Note: the PDK is modified. The flow below ran on ASAP7 with modified .lib files, in which the cells' delays, pin capacitances and power were randomly rescaled. The results are therefore not those of the original ASAP7. The other PDK files (.lef, .gds, wire RC) are unchanged.

[src/rtl/forwarding_unit.sv]
// rtl/forwarding_unit.sv - registered EX-stage operand forwarding select decode
module forwarding_unit #(
  parameter int REG_ADDR_W = 5
) (
  input  logic                  clk,
  input  logic                  rst_n,
  input  logic [REG_ADDR_W-1:0] ID_EXRs1,
  input  logic [REG_ADDR_W-1:0] ID_EXRs2,
  input  logic [REG_ADDR_W-1:0] EX_MEMRegRd,
  input  logic                  EX_MEMRegWrite,
  input  logic                  MEM_WBRegWrite,
  input  logic [REG_ADDR_W-1:0] MEM_WBRegRd,
  output logic [1:0]            Fwd_A,
  output logic [1:0]            Fwd_B
);

  localparam logic [1:0] SEL_REGFILE = 2'b00;
  localparam logic [1:0] SEL_EX_MEM  = 2'b10;
  localparam logic [1:0] SEL_MEM_WB  = 2'b01;

  // x0 is hardwired to zero, so a zero destination is never a real producer.
  logic ex_mem_live;
  logic mem_wb_live;
  logic [1:0] fwd_a_next;
  logic [1:0] fwd_b_next;

  assign ex_mem_live = EX_MEMRegWrite && (EX_MEMRegRd != '0);
  assign mem_wb_live = MEM_WBRegWrite && (MEM_WBRegRd != '0);

  // Operand A decode; EX/MEM checked first because it holds the youngest producer.
  always_comb begin
    fwd_a_next = SEL_REGFILE;
    if (ex_mem_live && (EX_MEMRegRd == ID_EXRs1)) begin
      fwd_a_next = SEL_EX_MEM;
    end else if (mem_wb_live && (MEM_WBRegRd == ID_EXRs1)) begin
      fwd_a_next = SEL_MEM_WB;
    end
  end

  // Operand B decode, independent of operand A.
  always_comb begin
    fwd_b_next = SEL_REGFILE;
    if (ex_mem_live && (EX_MEMRegRd == ID_EXRs2)) begin
      fwd_b_next = SEL_EX_MEM;
    end else if (mem_wb_live && (MEM_WBRegRd == ID_EXRs2)) begin
      fwd_b_next = SEL_MEM_WB;
    end
  end

  // Register the selects so they line up with the EX operand muxes next cycle.
  always_ff @(posedge clk or negedge rst_n) begin
    if (!rst_n) begin
      Fwd_A <= SEL_REGFILE;
      Fwd_B <= SEL_REGFILE;
    end else begin
      Fwd_A <= fwd_a_next;
      Fwd_B <= fwd_b_next;
    end
  end

endmodule

[config.mk]
export PLATFORM = asap7
export DESIGN_NAME = forwarding_unit
export DESIGN_NICKNAME = d
export VERILOG_FILES = /design/src/rtl/forwarding_unit.sv
export SDC_FILE = /design/constraint.sdc
export NUM_CORES = 1
export LEC_CHECK = 0
export BC_NLDM_LIB_FILES = /design/modified/asap7sc7p5t_AO_RVT_FF_nldm_211120.lib /design/modified/asap7sc7p5t_INVBUF_RVT_FF_nldm_220122.lib /design/modified/asap7sc7p5t_OA_RVT_FF_nldm_211120.lib /design/modified/asap7sc7p5t_SIMPLE_RVT_FF_nldm_211120.lib /design/modified/asap7sc7p5t_SEQ_RVT_FF_nldm_220123.lib
export BUFFER_PORTS_ARGS = -buffer_cell BUFx2_ASAP7_75t_R
export CAP_MARGIN = 20
export CORE_AREA = 1 1 5.1 5.3
export CORNER = BC
export CTS_CLUSTER_DIAMETER = 50
export DETAILED_ROUTE_END_ITERATION = 8
export DIE_AREA = 0 0 6.1 6.3
export PLACE_DENSITY = 0.73
export SETUP_SLACK_MARGIN = 30.0
export SLEW_MARGIN = 0
export SYNTH_ARGS = -nofsm -noshare
export SYNTH_HDL_FRONTEND = slang
export SYNTH_SLANG_ARGS = --single-unit
[constraint.sdc]
# times in ps, capacitances in fF
create_clock -name clk -period 250 [get_ports clk]
set_input_delay 25 -clock clk [delete_from_list [all_inputs] [get_ports clk]]
set_output_delay 25 -clock clk [all_outputs]
set_load 0.5 [all_outputs]
[asap7_excerpts/config.mk]
# Some lines of asap7/config.mk
# The design's config.mk overrides what is set with ?=.
export DONT_USE_CELLS          = *x1p*_ASAP7* *xp*_ASAP7*
export DONT_USE_CELLS          += SDF* ICG*
export PLACE_DENSITY ?= 0.60
export MIN_ROUTING_LAYER       ?= M2
export MIN_CLK_ROUTING_LAYER   ?= M4
export MAX_ROUTING_LAYER       ?= M7
[asap7_excerpts/tech.lef]
# Some lines of asap7/lef/asap7_tech_1x_201209.lef
LAYER M1
  TYPE ROUTING ;
  DIRECTION VERTICAL ;
  PITCH 0.036 ;
  WIDTH 0.018 ;
END M1
LAYER M2
  TYPE ROUTING ;
  DIRECTION HORIZONTAL ;
  WIDTH 0.018 ;
  PITCH 0.045 0.036 ;
END M2
LAYER M3
  TYPE ROUTING ;
  DIRECTION VERTICAL ;
  PITCH 0.036 ;
  WIDTH 0.018 ;
END M3
LAYER M4
  TYPE ROUTING ;
  DIRECTION HORIZONTAL ;
  PITCH 0.048 ;
  WIDTH 0.024 ;
END M4
LAYER M5
  TYPE ROUTING ;
  DIRECTION VERTICAL ;
  PITCH 0.048 ;
  WIDTH 0.024 ;
END M5
LAYER M6
  TYPE ROUTING ;
  DIRECTION HORIZONTAL ;
  PITCH 0.064 ;
  WIDTH 0.032 ;
END M6
LAYER M7
  TYPE ROUTING ;
  DIRECTION VERTICAL ;
  PITCH 0.064 ;
  WIDTH 0.032 ;
  TYPE ROUTING ;
  DIRECTION VERTICAL ;
END M7
# Some lines of asap7/lef/asap7sc7p5t_28_R_1x_220121a.lef
SITE asap7sc7p5t
  CLASS CORE ;
  SIZE 0.054 BY 0.270 ;
END asap7sc7p5t
[asap7_excerpts/setRC.tcl]
# Some lines of asap7/setRC.tcl
# Resistance in kohm and capacitance in fF, per um of wire. Final timing uses extracted values instead.
set_layer_rc -layer M2 -resistance 4.62311E-02 -capacitance 1.84542E-01
set_layer_rc -layer M3 -resistance 3.63251E-02 -capacitance 1.53955E-01
set_layer_rc -layer M4 -resistance 2.03083E-02 -capacitance 1.89434E-01
set_layer_rc -layer M5 -resistance 1.93005E-02 -capacitance 1.71593E-01
set_layer_rc -layer M6 -resistance 1.18619E-02 -capacitance 1.76146E-01
set_layer_rc -layer M7 -resistance 1.25311E-02 -capacitance 1.47030E-01
set_wire_rc -signal -resistance 3.23151E-02 -capacitance 1.73323E-01
set_wire_rc -clock -resistance 5.13971E-02 -capacitance 1.44549E-01
[asap7_excerpts/modified/cells.lib]
/* modified .lib: these are not the original PDK's values */
/* Excerpt of the modified library that the flow read. It holds, for a selection of cell families,
   the type with the most total area after synthesis of run 1. Some cells of the worst setup path
   after synthesis of run 1 are included. Some of that path's arcs have their delay table, with only
   the index points near the path's slews and loads. The other tables are samples, cut to their
   first index points. Units and nominal conditions, the same in each file, are given once. Other
   cells, attributes and tables are omitted. */
/* /design/modified/asap7sc7p5t_AO_RVT_FF_nldm_211120.lib (modified) */
library (asap7sc7p5t_AO_RVT_FF_nldm_211120) {
  delay_model : table_lookup;
  capacitive_load_unit (1,ff);
  leakage_power_unit : "1pW";
  time_unit : "1ps";
  voltage_unit : "1V";
  nom_voltage : 0.77;
  lu_table_template (delay_template_7x7_x1) {
    variable_1 : input_net_transition;
    variable_2 : total_output_net_capacitance;
  }
  cell (AOI211x1_ASAP7_75t_R) {
    area : 0.17496;
    leakage_power () {
      value : 22.7274;
    }
    pin (Y) {
      direction : output;
      function : "(!A1 * !B * !C) + (!A2 * !B * !C)";
      timing () {
        related_pin : "A1";
        timing_sense : negative_unate;
        timing_type : combinational;
        cell_rise (delay_template_7x7_x1) {
          index_1 ("5, 10, 20");
          index_2 ("0.72, 1.44, 2.88");
          values ( \
            "9.62665, 12.3821, 17.8392", \
            "10.6774, 13.4455, 18.9114", \
            "12.228, 15.1985, 20.75" \
          );
        }
      }
    }
    pin (A1) {
      direction : input;
      capacitance : 1.00735;
    }
    pin (A2) {
      direction : input;
      capacitance : 1.0967;
    }
    pin (B) {
      direction : input;
      capacitance : 1.07258;
    }
    pin (C) {
      direction : input;
      capacitance : 1.16565;
    }
  }
}
/* /design/modified/asap7sc7p5t_INVBUF_RVT_FF_nldm_220122.lib (modified) */
library (asap7sc7p5t_INVBUF_RVT_FF_nldm_211120) {
  lu_table_template (delay_template_7x7_x1) {
    variable_1 : input_net_transition;
    variable_2 : total_output_net_capacitance;
  }
  cell (INVx1_ASAP7_75t_R) {
    area : 0.04374;
    leakage_power () {
      value : 16.3081;
    }
    pin (Y) {
      direction : output;
      function : "!A";
      timing () {
        related_pin : "A";
        timing_sense : negative_unate;
        timing_type : combinational;
        cell_rise (delay_template_7x7_x1) {
          index_1 ("5, 10, 20");
          index_2 ("0.72, 1.44");
          values ( \
            "7.00136, 9.66353", \
            "8.99378, 11.9305", \
            "11.8134, 15.7143" \
          );
        }
      }
    }
    pin (A) {
      direction : input;
      capacitance : 0.998225;
    }
  }
}
/* /design/modified/asap7sc7p5t_OA_RVT_FF_nldm_211120.lib (modified) */
library (asap7sc7p5t_OA_RVT_FF_nldm_211120) {
  lu_table_template (delay_template_7x7_x1) {
    variable_1 : input_net_transition;
    variable_2 : total_output_net_capacitance;
  }
  cell (OA21x2_ASAP7_75t_R) {
    area : 0.10206;
    leakage_power () {
      value : 69.8519;
    }
    pin (Y) {
      direction : output;
      function : "(A1 * B) + (A2 * B)";
      timing () {
        related_pin : "A1";
        timing_sense : positive_unate;
        timing_type : combinational;
        cell_rise (delay_template_7x7_x1) {
          index_1 ("5, 10");
          index_2 ("1.44, 2.88, 5.76");
          values ( \
            "19.7251, 22.9166, 28.3834", \
            "21.5682, 24.7605, 30.223" \
          );
        }
      }
    }
    pin (A1) {
      direction : input;
      capacitance : 0.723478;
    }
    pin (A2) {
      direction : input;
      capacitance : 0.758733;
    }
    pin (B) {
      direction : input;
      capacitance : 0.744496;
    }
  }
}
/* /design/modified/asap7sc7p5t_SIMPLE_RVT_FF_nldm_211120.lib (modified) */
library (asap7sc7p5t_SIMPLE_RVT_FF_nldm_250407) {
  lu_table_template (delay_template_7x7) {
    variable_1 : input_net_transition;
    variable_2 : total_output_net_capacitance;
  }
  power_lut_template (power_template_7x7) {
    variable_1 : input_transition_time;
    variable_2 : total_output_net_capacitance;
  }
  cell (AND2x2_ASAP7_75t_R) {
    area : 0.08748;
    pin (Y) {
      direction : output;
      function : "(A * B)";
      timing () {
        related_pin : "B";
        timing_sense : positive_unate;
        timing_type : combinational;
        cell_rise (delay_template_7x7) {
          index_1 ("10, 20, 40");
          index_2 ("1.44, 2.88, 5.76");
          values ( \
            "20.1693, 23.32, 28.7776", \
            "23.5292, 26.6782, 32.1618", \
            "27.972, 31.1846, 36.7319" \
          );
        }
      }
    }
    pin (A) {
      direction : input;
      capacitance : 0.72953;
    }
    pin (B) {
      direction : input;
      capacitance : 0.744344;
    }
  }
  cell (AND5x2_ASAP7_75t_R) {
    area : 0.2916;
    cell_leakage_power : 52.9074;
    leakage_power () {
      value : 52.9074;
    }
    pin (Y) {
      direction : output;
      function : "(A * B * C * D * E)";
      timing () {
        related_pin : "D";
        timing_sense : positive_unate;
        timing_type : combinational;
        cell_rise (delay_template_7x7) {
          index_1 ("5, 10");
          index_2 ("5.76, 11.52");
          values ( \
            "44.9855, 56.4246", \
            "46.2678, 57.6974" \
          );
        }
      }
      internal_power () {
        related_pin : "E";
        rise_power (power_template_7x7) {
          index_1 ("5, 10");
          index_2 ("5.76, 11.52, 23.04");
          values ( \
            "0.298232, 0.307758, 0.310602", \
            "0.294907, 0.305612, 0.3064" \
          );
        }
      }
    }
    pin (A) {
      direction : input;
      capacitance : 1.40175;
    }
    pin (B) {
      direction : input;
      capacitance : 1.33979;
    }
    pin (C) {
      direction : input;
      capacitance : 1.3808;
    }
    pin (D) {
      direction : input;
      capacitance : 1.33785;
    }
    pin (E) {
      direction : input;
      capacitance : 1.32273;
    }
  }
  cell (NAND2x1_ASAP7_75t_R) {
    area : 0.08748;
    cell_leakage_power : 31.3998;
    leakage_power () {
      value : 31.3998;
    }
    pin (Y) {
      direction : output;
      function : "(!A) + (!B)";
      timing () {
        related_pin : "A";
        timing_sense : negative_unate;
        timing_type : combinational;
        cell_rise (delay_template_7x7) {
          index_1 ("5, 10");
          index_2 ("0.72, 1.44, 2.88");
          values ( \
            "6.04885, 7.61062, 10.6465", \
            "7.3273, 8.8984, 11.9549" \
          );
        }
      }
    }
    pin (A) {
      direction : input;
      capacitance : 1.11135;
    }
    pin (B) {
      direction : input;
      capacitance : 1.11297;
    }
  }
  cell (OR5x1_ASAP7_75t_R) {
    area : 0.11664;
    cell_leakage_power : 42.9563;
    leakage_power () {
      value : 42.9563;
    }
    pin (Y) {
      direction : output;
      function : "(A) + (B) + (C) + (D) + (E)";
      timing () {
        related_pin : "A";
        timing_sense : positive_unate;
        timing_type : combinational;
        cell_rise (delay_template_7x7) {
          index_1 ("5, 10");
          index_2 ("0.72, 1.44");
          values ( \
            "9.35697, 11.0287", \
            "10.5426, 12.2142" \
          );
        }
      }
    }
    pin (A) {
      direction : input;
      capacitance : 0.754562;
    }
    pin (B) {
      direction : input;
      capacitance : 0.694896;
    }
    pin (C) {
      direction : input;
      capacitance : 0.69223;
    }
    pin (D) {
      direction : input;
      capacitance : 0.69277;
    }
    pin (E) {
      direction : input;
      capacitance : 0.746993;
    }
  }
  cell (TIEHIx1_ASAP7_75t_R) {
    area : 0.04374;
    cell_leakage_power : 0.432423;
    leakage_power () {
      value : 0.432423;
    }
    pin (H) {
      direction : output;
      function : "1";
    }
  }
  cell (XNOR2x2_ASAP7_75t_R) {
    area : 0.16038;
    pin (Y) {
      direction : output;
      function : "(A * B) + (!A * !B)";
      timing () {
        related_pin : "A";
        timing_sense : non_unate;
        timing_type : combinational;
        cell_rise (delay_template_7x7) {
          index_1 ("5, 10, 20");
          index_2 ("1.44, 2.88");
          values ( \
            "22.3941, 24.8429", \
            "23.642, 26.0966", \
            "25.8259, 28.2774" \
          );
        }
      }
    }
    pin (A) {
      direction : input;
      capacitance : 1.13635;
    }
    pin (B) {
      direction : input;
      capacitance : 1.06506;
    }
  }
  cell (XOR2x2_ASAP7_75t_R) {
    area : 0.16038;
    cell_leakage_power : 67.8196;
    leakage_power () {
      value : 67.8196;
    }
    pin (Y) {
      direction : output;
      function : "(A * !B) + (!A * B)";
      internal_power () {
        related_pin : "B";
        rise_power (power_template_7x7) {
          index_1 ("5, 10");
          index_2 ("1.44, 2.88, 5.76");
          values ( \
            "1.03703, 1.04786, 1.06573", \
            "1.02721, 1.04023, 1.05437" \
          );
        }
      }
    }
    pin (A) {
      direction : input;
      capacitance : 1.04562;
    }
    pin (B) {
      direction : input;
      capacitance : 1.13583;
    }
  }
}
/* /design/modified/asap7sc7p5t_SEQ_RVT_FF_nldm_220123.lib (modified) */
library (asap7sc7p5t_SEQ_RVT_FF_nldm_220123) {
  lu_table_template (delay_template_7x7) {
    variable_1 : input_net_transition;
    variable_2 : total_output_net_capacitance;
  }
  power_lut_template (passive_power_template_7x1) {
    variable_1 : input_transition_time;
  }
  cell (DFFASRHQNx1_ASAP7_75t_R) {
    area : 0.37908;
    leakage_power () {
      value : 106.776;
    }
    pin (QN) {
      direction : output;
      function : "IQN";
      timing () {
        related_pin : "CLK";
        timing_sense : non_unate;
        timing_type : rising_edge;
        cell_rise (delay_template_7x7) {
          index_1 ("5, 10");
          index_2 ("0.72, 1.44, 2.88");
          values ( \
            "36.9439, 40.4758, 46.3054", \
            "38.459, 42.001, 47.8334" \
          );
        }
      }
    }
    pin (CLK) {
      direction : input;
      capacitance : 0.669192;
      internal_power () {
        when : "(!D * !RESETN * !SETN * !QN)";
        rise_power (passive_power_template_7x1) {
          index_1 ("5, 10");
          values ( \
            "0.277635, 0.273618" \
          );
        }
      }
    }
    pin (D) {
      direction : input;
      capacitance : 0.829161;
    }
    pin (RESETN) {
      direction : input;
      capacitance : 1.06787;
    }
    pin (SETN) {
      direction : input;
      capacitance : 1.54873;
    }
    ff (IQN,IQNN) {
      clear : "!SETN";
      clocked_on : "CLK";
      next_state : "!D";
      preset : "!RESETN";
    }
  }
}
Results with the modified .lib:
Use of the excerpt's cells after synthesis of run 1:

Cells by type
* XOR2x2: number 10, total area 1.604 um^2
* DFFASRHQNx1: number 4, total area 1.516 um^2
* XNOR2x2: number 8, total area 1.283 um^2
* AND5x2: number 2, total area 0.583 um^2
* AOI211x1: number 2, total area 0.350 um^2
* OR5x1: number 3, total area 0.350 um^2
* AND2x2: number 2, total area 0.175 um^2
* INVx1: number 4, total area 0.175 um^2
* OA21x2: number 1, total area 0.102 um^2
* NAND2x1: number 1, total area 0.087 um^2
* TIEHIx1: number 1, total area 0.044 um^2
* types not in the excerpt (2): number 3, total area 0.467 um^2
* all cells: number 41, total area 6.736 um^2

Slew, load and delay along the worst setup path after synthesis of run 1:

Ideal clock, no wire load.

* path kind: input-to-reg
* arrival at the input port: 25.0 ps

Arcs
* XNOR2x2: timing arc A to Y, edges fall to rise, slew at the input 0.0 ps, fanout 1, output load 1.34 fF, cell delay 21.0 ps, output arrival 46.0 ps
* AND5x2: timing arc D to Y, edges rise to rise, slew at the input 9.3 ps, fanout 2, output load 1.82 fF, cell delay 38.3 ps, output arrival 84.3 ps
* AND2x2: timing arc B to Y, edges rise to rise, slew at the input 16.8 ps, fanout 1, output load 0.83 fF, cell delay 21.1 ps, output arrival 105.4 ps

* arrival: 105.4 ps
* data required time: 235.2 ps
* slack: 129.8 ps

Results with the modified .lib:
==> results of run 1 <==
-- area by class of cell --
class / instances / area, µm²
sequential: 4 / 1.52
tap: 30 / 0.875
fill: 97 / 6.40
multi-input combinational: 32 / 5.00
inverter: 4 / 0.175
tie: 4 / 0.175
timing repair buffer: 28 / 2.04
clock buffer: 3 / 0.219
-- worst min path at each step --
| stage | end | slack (ps) | cells past startpoint |
|---|---|---|---|
| 5_1_grt | Fwd_B[0]$_DFF_PN0_ | 3 | 2 |
| 2_1_floorplan | Fwd_A[0]$_DFF_PN0_ | 8 | 0 |
| 6_report | Fwd_B[0]$_DFF_PN0_ | 4 | 2 |
| 4_1_cts | Fwd_B[0]$_DFF_PN0_ | 4 | 2 |
| 3_3_place_gp | Fwd_B[1]$_DFF_PN0_ | 34 | 1 |
| 3_5_place_dp | Fwd_B[0]$_DFF_PN0_ | 34 | 1 |
-- cell usage in the layout, fill, tap and decap left out, drive strengths merged --
| cell type | count |
|---|---|
| NAND2 | 1 |
| XOR2 | 10 |
| DFFASRHQN | 4 |
| INV | 4 |
| AND5 | 2 |
| OR4 | 1 |
| AOI211 | 2 |
| BUF | 31 |
| AND2 | 2 |
| XNOR2 | 10 |
| TIEHI | 4 |
| OR5 | 3 |
| OA21 | 1 |
-- state kept, by name (all words and copies together) (netlist names) --
name / flops
Fwd_B: 2
Fwd_A: 2
-- power by group through the flow --
stage	clock network [mW]	registers [mW]	logic [mW]
2_1_floorplan	0	0.0121	0.0216
3_3_place_gp	0	0.0121	0.0368
3_5_place_dp	0	0.0121	0.0370
4_1_cts	0.0268	0.0118	0.0374
5_1_grt	0.0281	0.0118	0.0385
6_report	0.0264	0.0118	0.0371
-- cell families after synthesis --
| group | Yosys count | share of synthesized area [%] |
|---|---|---|
| other | 1 | 0.649 |
| and+or+nand+nor | 9 | 19.5 |
| buffers and inverters | 4 | 2.60 |
| AOI/OAI and AO/OA | 3 | 6.71 |
| DFF | 4 | 22.5 |
| xor gates and xnor gates | 20 | 48.1 |
-- worst max-delay path, cell delays in order (launching register included) --
cell,delay [ps]
DFFASRHQNx1,40
INVx1,11
BUFx2,20
-- per-layer routing --
layer | routed length (µm) | part of all wire [%] | vias up | global-route usage, %
M1 | - | - | 203 | -
M2 | 38 | 30 | 239 | 7.31
M3 | 57 | 45 | 36 | 9.28
M4 | 19 | 15 | 13 | 3.33
M5 | 13 | 10 | 0 | 4.03
M6 | 0 | 0 | 0 | 0
M7 | 0 | 0 | - | 0
==> flow_metrics.py, run 1 <==
metrics = {
    "status": {
        "status": "completed",
    },
    "place": {
        "globalplace.congestion": 0.499,
        "placedCellCount": 101,
        "dp_hpwl_um": 125,
        "pre_cts_ws_ps": 101,
        "place_area_um2": 9.71,
        "portBuffers": 27,
    },
    "detailed_routing": {
        "drc": 0,
        "finalWirelength_um": 128,
        "wire_per_inst_um": 1.22,
        "ant_nets": 0,
        "vias": 491,
        "drtIter0Drc": 0,
        "first_pass_iters": 1,
        "vias_per_cell": 4.68,
    },
    "pwr": {
        "vdd_drop_max_mv": 2.21,
        "seq_power_share_pct": 15.7,
        "clkPwrFrac_pct": 35.1,
        "p_switching_mw": 0.0268,
        "combPwrFrac_pct": 49.3,
        "p_int_mw": 0.0485,
        "power_mw": 0.0753,
        "p_sw_share_pct": 35.6,
        "leakagePower_nw": 2.83,
        "power.density_nw_per_um2": 7530,
    },
    "floorplanning": {
        "die_w_um": 6.10,
        "pin_count": 28,
        "core-area_um2": 16.4,
        "dieArea_um2": 38.4,
        "core.rowCount": 15,
        "start_util_pct": 41.1,
        "die_h_um": 6.30,
    },
    "synthesis": {
        "synth.top_cell.area_share_pct": 23.8,
        "avgSynthCellArea_um2": 0.164,
        "ys_ff_latch": 4,
        "synth.area.top_cells": "XOR2x2 24%, DFFASRHQNx1 23%, XNOR2x2 19%",
        "async_flop_share_pct": 100,
        "seq_area_frac_synth_pct": 22.5,
        "synth_warnings": 1,
        "syn_inst": 41,
        "yosys.area.top_type": "XOR2x2",
        "netlist_area_um2": 6.74,
        "synth.top_cells.by_count": "10 x XOR2x2, 8 x XNOR2x2, 4 x DFFASRHQNx1, 4 x INVx1, 3 x OR5x1",
        "synthDistinctLibCells": 13,
        "yosysMostFrequentCell": "XOR2x2",
        "synth_ff_type": "DFFASRHQNx1",
    },
    "clock_network": {
        "ctsResizeCount": 0,
        "clock_path_buffers": 2,
        "clock_sinks": 4,
        "root_buffer": "BUFx2",
        "cts_setup_buffers": 0,
        "cts_buffers": 3,
        "hold_buffers": 1,
        "cts_tree": "done",
        "cts.clk_slew.worst_paths_ps": 11,
        "htree_levels": 1,
    },
    "sta": {
        "fin_setup_tns_ps": 0,
        "layout_setup_ws_ps": 115,
        "period_share_pct": 54.0,
        "rsz0062_at_grt": "no",
        "max_freq_mhz": 7400,
        "setup_violations": 0,
        "holdWs_ps": 3.62,
        "hold_viol": 0,
        "slew_violations": 0,
        "min_period_ps": 135,
        "maxSlewHeadroom_pct": 91.9,
        "worst_pin_slew_ps": 25.9,
    },
    "critical_path": {
        "critical_path.max_fanout": 1,
        "worstSetupEndpointType": "output port",
        "critPathKind": "reg2out",
        "start_kind": "flop",
        "cp.required_ps": 225,
        "worstSetupStartpoint": "Fwd_B[1]$_DFF_PN0_",
        "worstPathArrival_ps": 110,
        "critPathCapture": "Fwd_B[1]",
    },
    "finish": {
        "postLayoutCellArea_um2": 10.0,
        "finish.utilization_pct": 61.0,
        "fin_nets": 101,
        "drive_gt1_share_pct": 73.3,
        "instances_no_fill": 105,
        "syn2layout_area_growth_pct": 48.5,
        "n_antenna_cell": 0,
    },
    "job": {
        "cap_violations": 0,
    },
    "global_routing": {
        "grt_pass1_wl_um": 225,
        "grt_max_degree": 5,
        "global_route.usage.total_pct": 4.83,
        "grt-ovfl-total": 0,
        "first_global_vias": 584,
    },
    "hold_path": {
        "timing.hold.worst.class": "in2async",
    },
}
Note: power is estimated with default switching activity, not from simulation.
==> run 2, diff against run 1 <==
- ABC_AREA: unset -> 1
- CORE_AREA: 1 1 5.1 5.3 -> unset
- CORE_UTILIZATION: unset -> 47
- DIE_AREA: 0 0 6.1 6.3 -> unset
- PLACE_DENSITY: 0.73 -> 0.77
- clock period: 250 -> 137 ps (I/O delays scaled with it)
Results with the modified .lib:
==> run 2 against run 1 <==
Flip-flop and latch count is the same. Count of clock-buffer cells in the layout is the same. Core utilization grew 4.5 points. Combinational power grew to 2.6 times the previous value. Final area grew 25%. Power grew 120%. Critical path type unchanged. Largest cell class unchanged. Largest power group unchanged.
==> flow_metrics.py, run 2 <==
metrics = {
    "place": {
        "portBuffers": 27,
        "globalplace.congestion": 0.483,
        "dp_hpwl_um": 145,
    },
    "sta": {
        "slew_violations": 0,
        "maxSlewHeadroom_pct": 86.8,
        "worst_pin_slew_ps": 42.3,
        "min_period_ps": 125,
        "hold_viol": 0,
        "period_share_pct": 90.9,
        "setup_violations": 0,
        "fin_setup_tns_ps": 0,
        "rsz0062_at_grt": "yes",
        "max_freq_mhz": 8030,
    },
    "synthesis": {
        "synth.area.top_cells": "XNOR2x2 17%, DFFASRHQNx1 16%, NAND2x1 13%",
        "synth.top_cell.area_share_pct": 17.1,
        "netlist_area_um2": 9.36,
        "synthDistinctLibCells": 16,
        "async_flop_share_pct": 100,
        "syn_inst": 68,
        "synth_warnings": 1,
        "yosys.area.top_type": "XNOR2x2",
        "synth.top_cells.by_count": "14 x NAND2x1, 10 x XNOR2x2, 7 x INVx1",
        "synth_ff_type": "DFFASRHQNx1",
        "seq_area_frac_synth_pct": 16.2,
        "ys_ff_latch": 4,
        "avgSynthCellArea_um2": 0.138,
        "yosysMostFrequentCell": "NAND2x1",
    },
    "clock_network": {
        "htree_levels": 1,
        "cts_setup_buffers": 0,
        "clock_sinks": 4,
        "cts_tree": "done",
        "cts.clk_slew.worst_paths_ps": 12,
        "root_buffer": "BUFx2",
        "cts_buffers": 3,
        "clock_path_buffers": 2,
    },
    "detailed_routing": {
        "ant_nets": 0,
        "wire_per_inst_um": 1.15,
        "drtIter0Drc": 1,
        "dr_wl_m4_um": 18,
        "first_pass_iters": 2,
        "vias": 606,
        "wl_m2_um": 44,
        "top_layer": "M5",
        "dr_wl_m3_um": 79,
        "vias_per_cell": 4.56,
        "drc": 0,
        "finalWirelength_um": 153,
    },
    "floorplanning": {
        "die_h_um": 6.46,
        "start_util_pct": 48.9,
        "die_w_um": 6.46,
        "pin_count": 28,
        "dieArea_um2": 41.8,
        "core.rowCount": 16,
        "core-area_um2": 19.1,
    },
    "finish": {
        "fin_nets": 127,
        "n_antenna_cell": 0,
        "layout_commonest_cell": "BUFx2",
        "drive_gt1_share_pct": 58.4,
        "finish.utilization_pct": 65.5,
        "syn2layout_area_growth_pct": 33.8,
        "top_regs": "Fwd_A: 2 flops, Fwd_B: 2 flops",
        "layout_common_cells": "28 x BUFx2, 14 x NAND2x1, 10 x XNOR2x2",
    },
    "job": {
        "cap_violations": 0,
    },
    "hold_path": {
        "timing.hold.worst.class": "in2reg",
        "whs_endpoint": "Fwd_A[0]$_DFF_PN0_",
        "min_from": "MEM_WBRegWrite",
        "min_delay_path_depth": 5,
    },
    "critical_path": {
        "cp.required_ps": 123,
        "critical_path.max_fanout": 1,
        "critPathKind": "reg2out",
        "worstPathArrival_ps": 111,
        "worstSetupEndpointType": "output port",
        "worstSetupStartpoint": "Fwd_A[1]$_DFF_PN0_",
        "start_kind": "flop",
    },
    "global_routing": {
        "first_global_vias": 707,
        "grt-ovfl-total": 0,
        "grt_pass1_wl_um": 274,
        "global_route.usage.total_pct": 5.24,
        "grt_max_degree": 5,
    },
    "pwr": {
        "power.density_nw_per_um2": 13200,
        "leakagePower_nw": 3.63,
        "vdd_drop_max_mv": 3.78,
        "power_mw": 0.166,
    },
    "status": {
        "status": "completed",
    },
}
-- run 2: final cells by class --
| type | instances | area (µm²) |
|---|---|---|
| multi-input cells | 54 | 7.20 |
| repair buffers | 29 | 2.17 |
| tie cells | 4 | 0.175 |
| inverters | 7 | 0.306 |
| well taps | 32 | 0.933 |
| clock buffers | 3 | 0.219 |
| fillers | 127 | 6.60 |
| flip-flops and latches | 4 | 1.52 |
-- run 2: metrics by stage --
step                worst slack (ps)  instances  hold slack, ps  cell area [µm²]
floorplan                       40.9         71           -3.20             9.49
global placement                14.9        128            22.8             12.1
detailed placement              14.5        128            22.8             12.1
CTS                             11.0        133            8.35             12.5
global route                    6.36        133            8.81             12.5
finish                          12.5        133            9.11             12.5
-- run 2: worst max path at each step --
| stage | to | slack, ps | cells after the start |
|---|---|---|---|
| after detailed placement | Fwd_A[0]$_DFF_PN0_ | 14 | 6 |
| after floorplan | Fwd_A[0]$_DFF_PN0_ | 41 | 5 |
| after CTS | Fwd_B[0] | 11 | 2 |
| after global placement | Fwd_A[0]$_DFF_PN0_ | 15 | 6 |
| after global routing | Fwd_B[0] | 6 | 2 |
| final | Fwd_A[1] | 12 | 2 |
-- run 2: per-layer routing --
layer | up-vias | GRT usage, %
M7 | - | 0
M6 | 0 | 0
M5 | 0 | 2.77
M4 | 14 | 3.60
M3 | 33 | 11.5
M2 | 296 | 7.85
M1 | 263 | -
-- run 2: worst max-delay path: stages, from the launching register on --
cell and delay (ps):
DFFASRHQNx1 40, INVx1 11, BUFx3 19
-- run 2: repair_timing --
item / 4_1_cts / 5_1_grt
hold endpoints to repair: 4 / 0
setup endpoints to repair: 4 / 4
resized for setup: 4 / 0
hold buffers: 2 / 0
-- run 2: power breakdown --
part	leakage, nW	internal [mW]	switching (mW)	total [mW]
registers	0.224	0.0210	0.000275	0.0213
clock network	0.0678	0.0289	0.0203	0.0492
logic	3.33	0.0413	0.0539	0.0952
total	3.63	0.0912	0.0745	0.166
-- run 2: cells by family after synthesis --
| kind of cell | count (synthesis) | share of synthesized area (%) |
|---|---|---|
| and+or+nand+nor | 37 | 48.3 |
| xor gates and xnor gates | 16 | 27.4 |
| buffers and inverters | 9 | 6.39 |
| DFF | 4 | 16.2 |
| AOI/OAI and AO/OA | 1 | 1.25 |
| other | 1 | 0.467 |
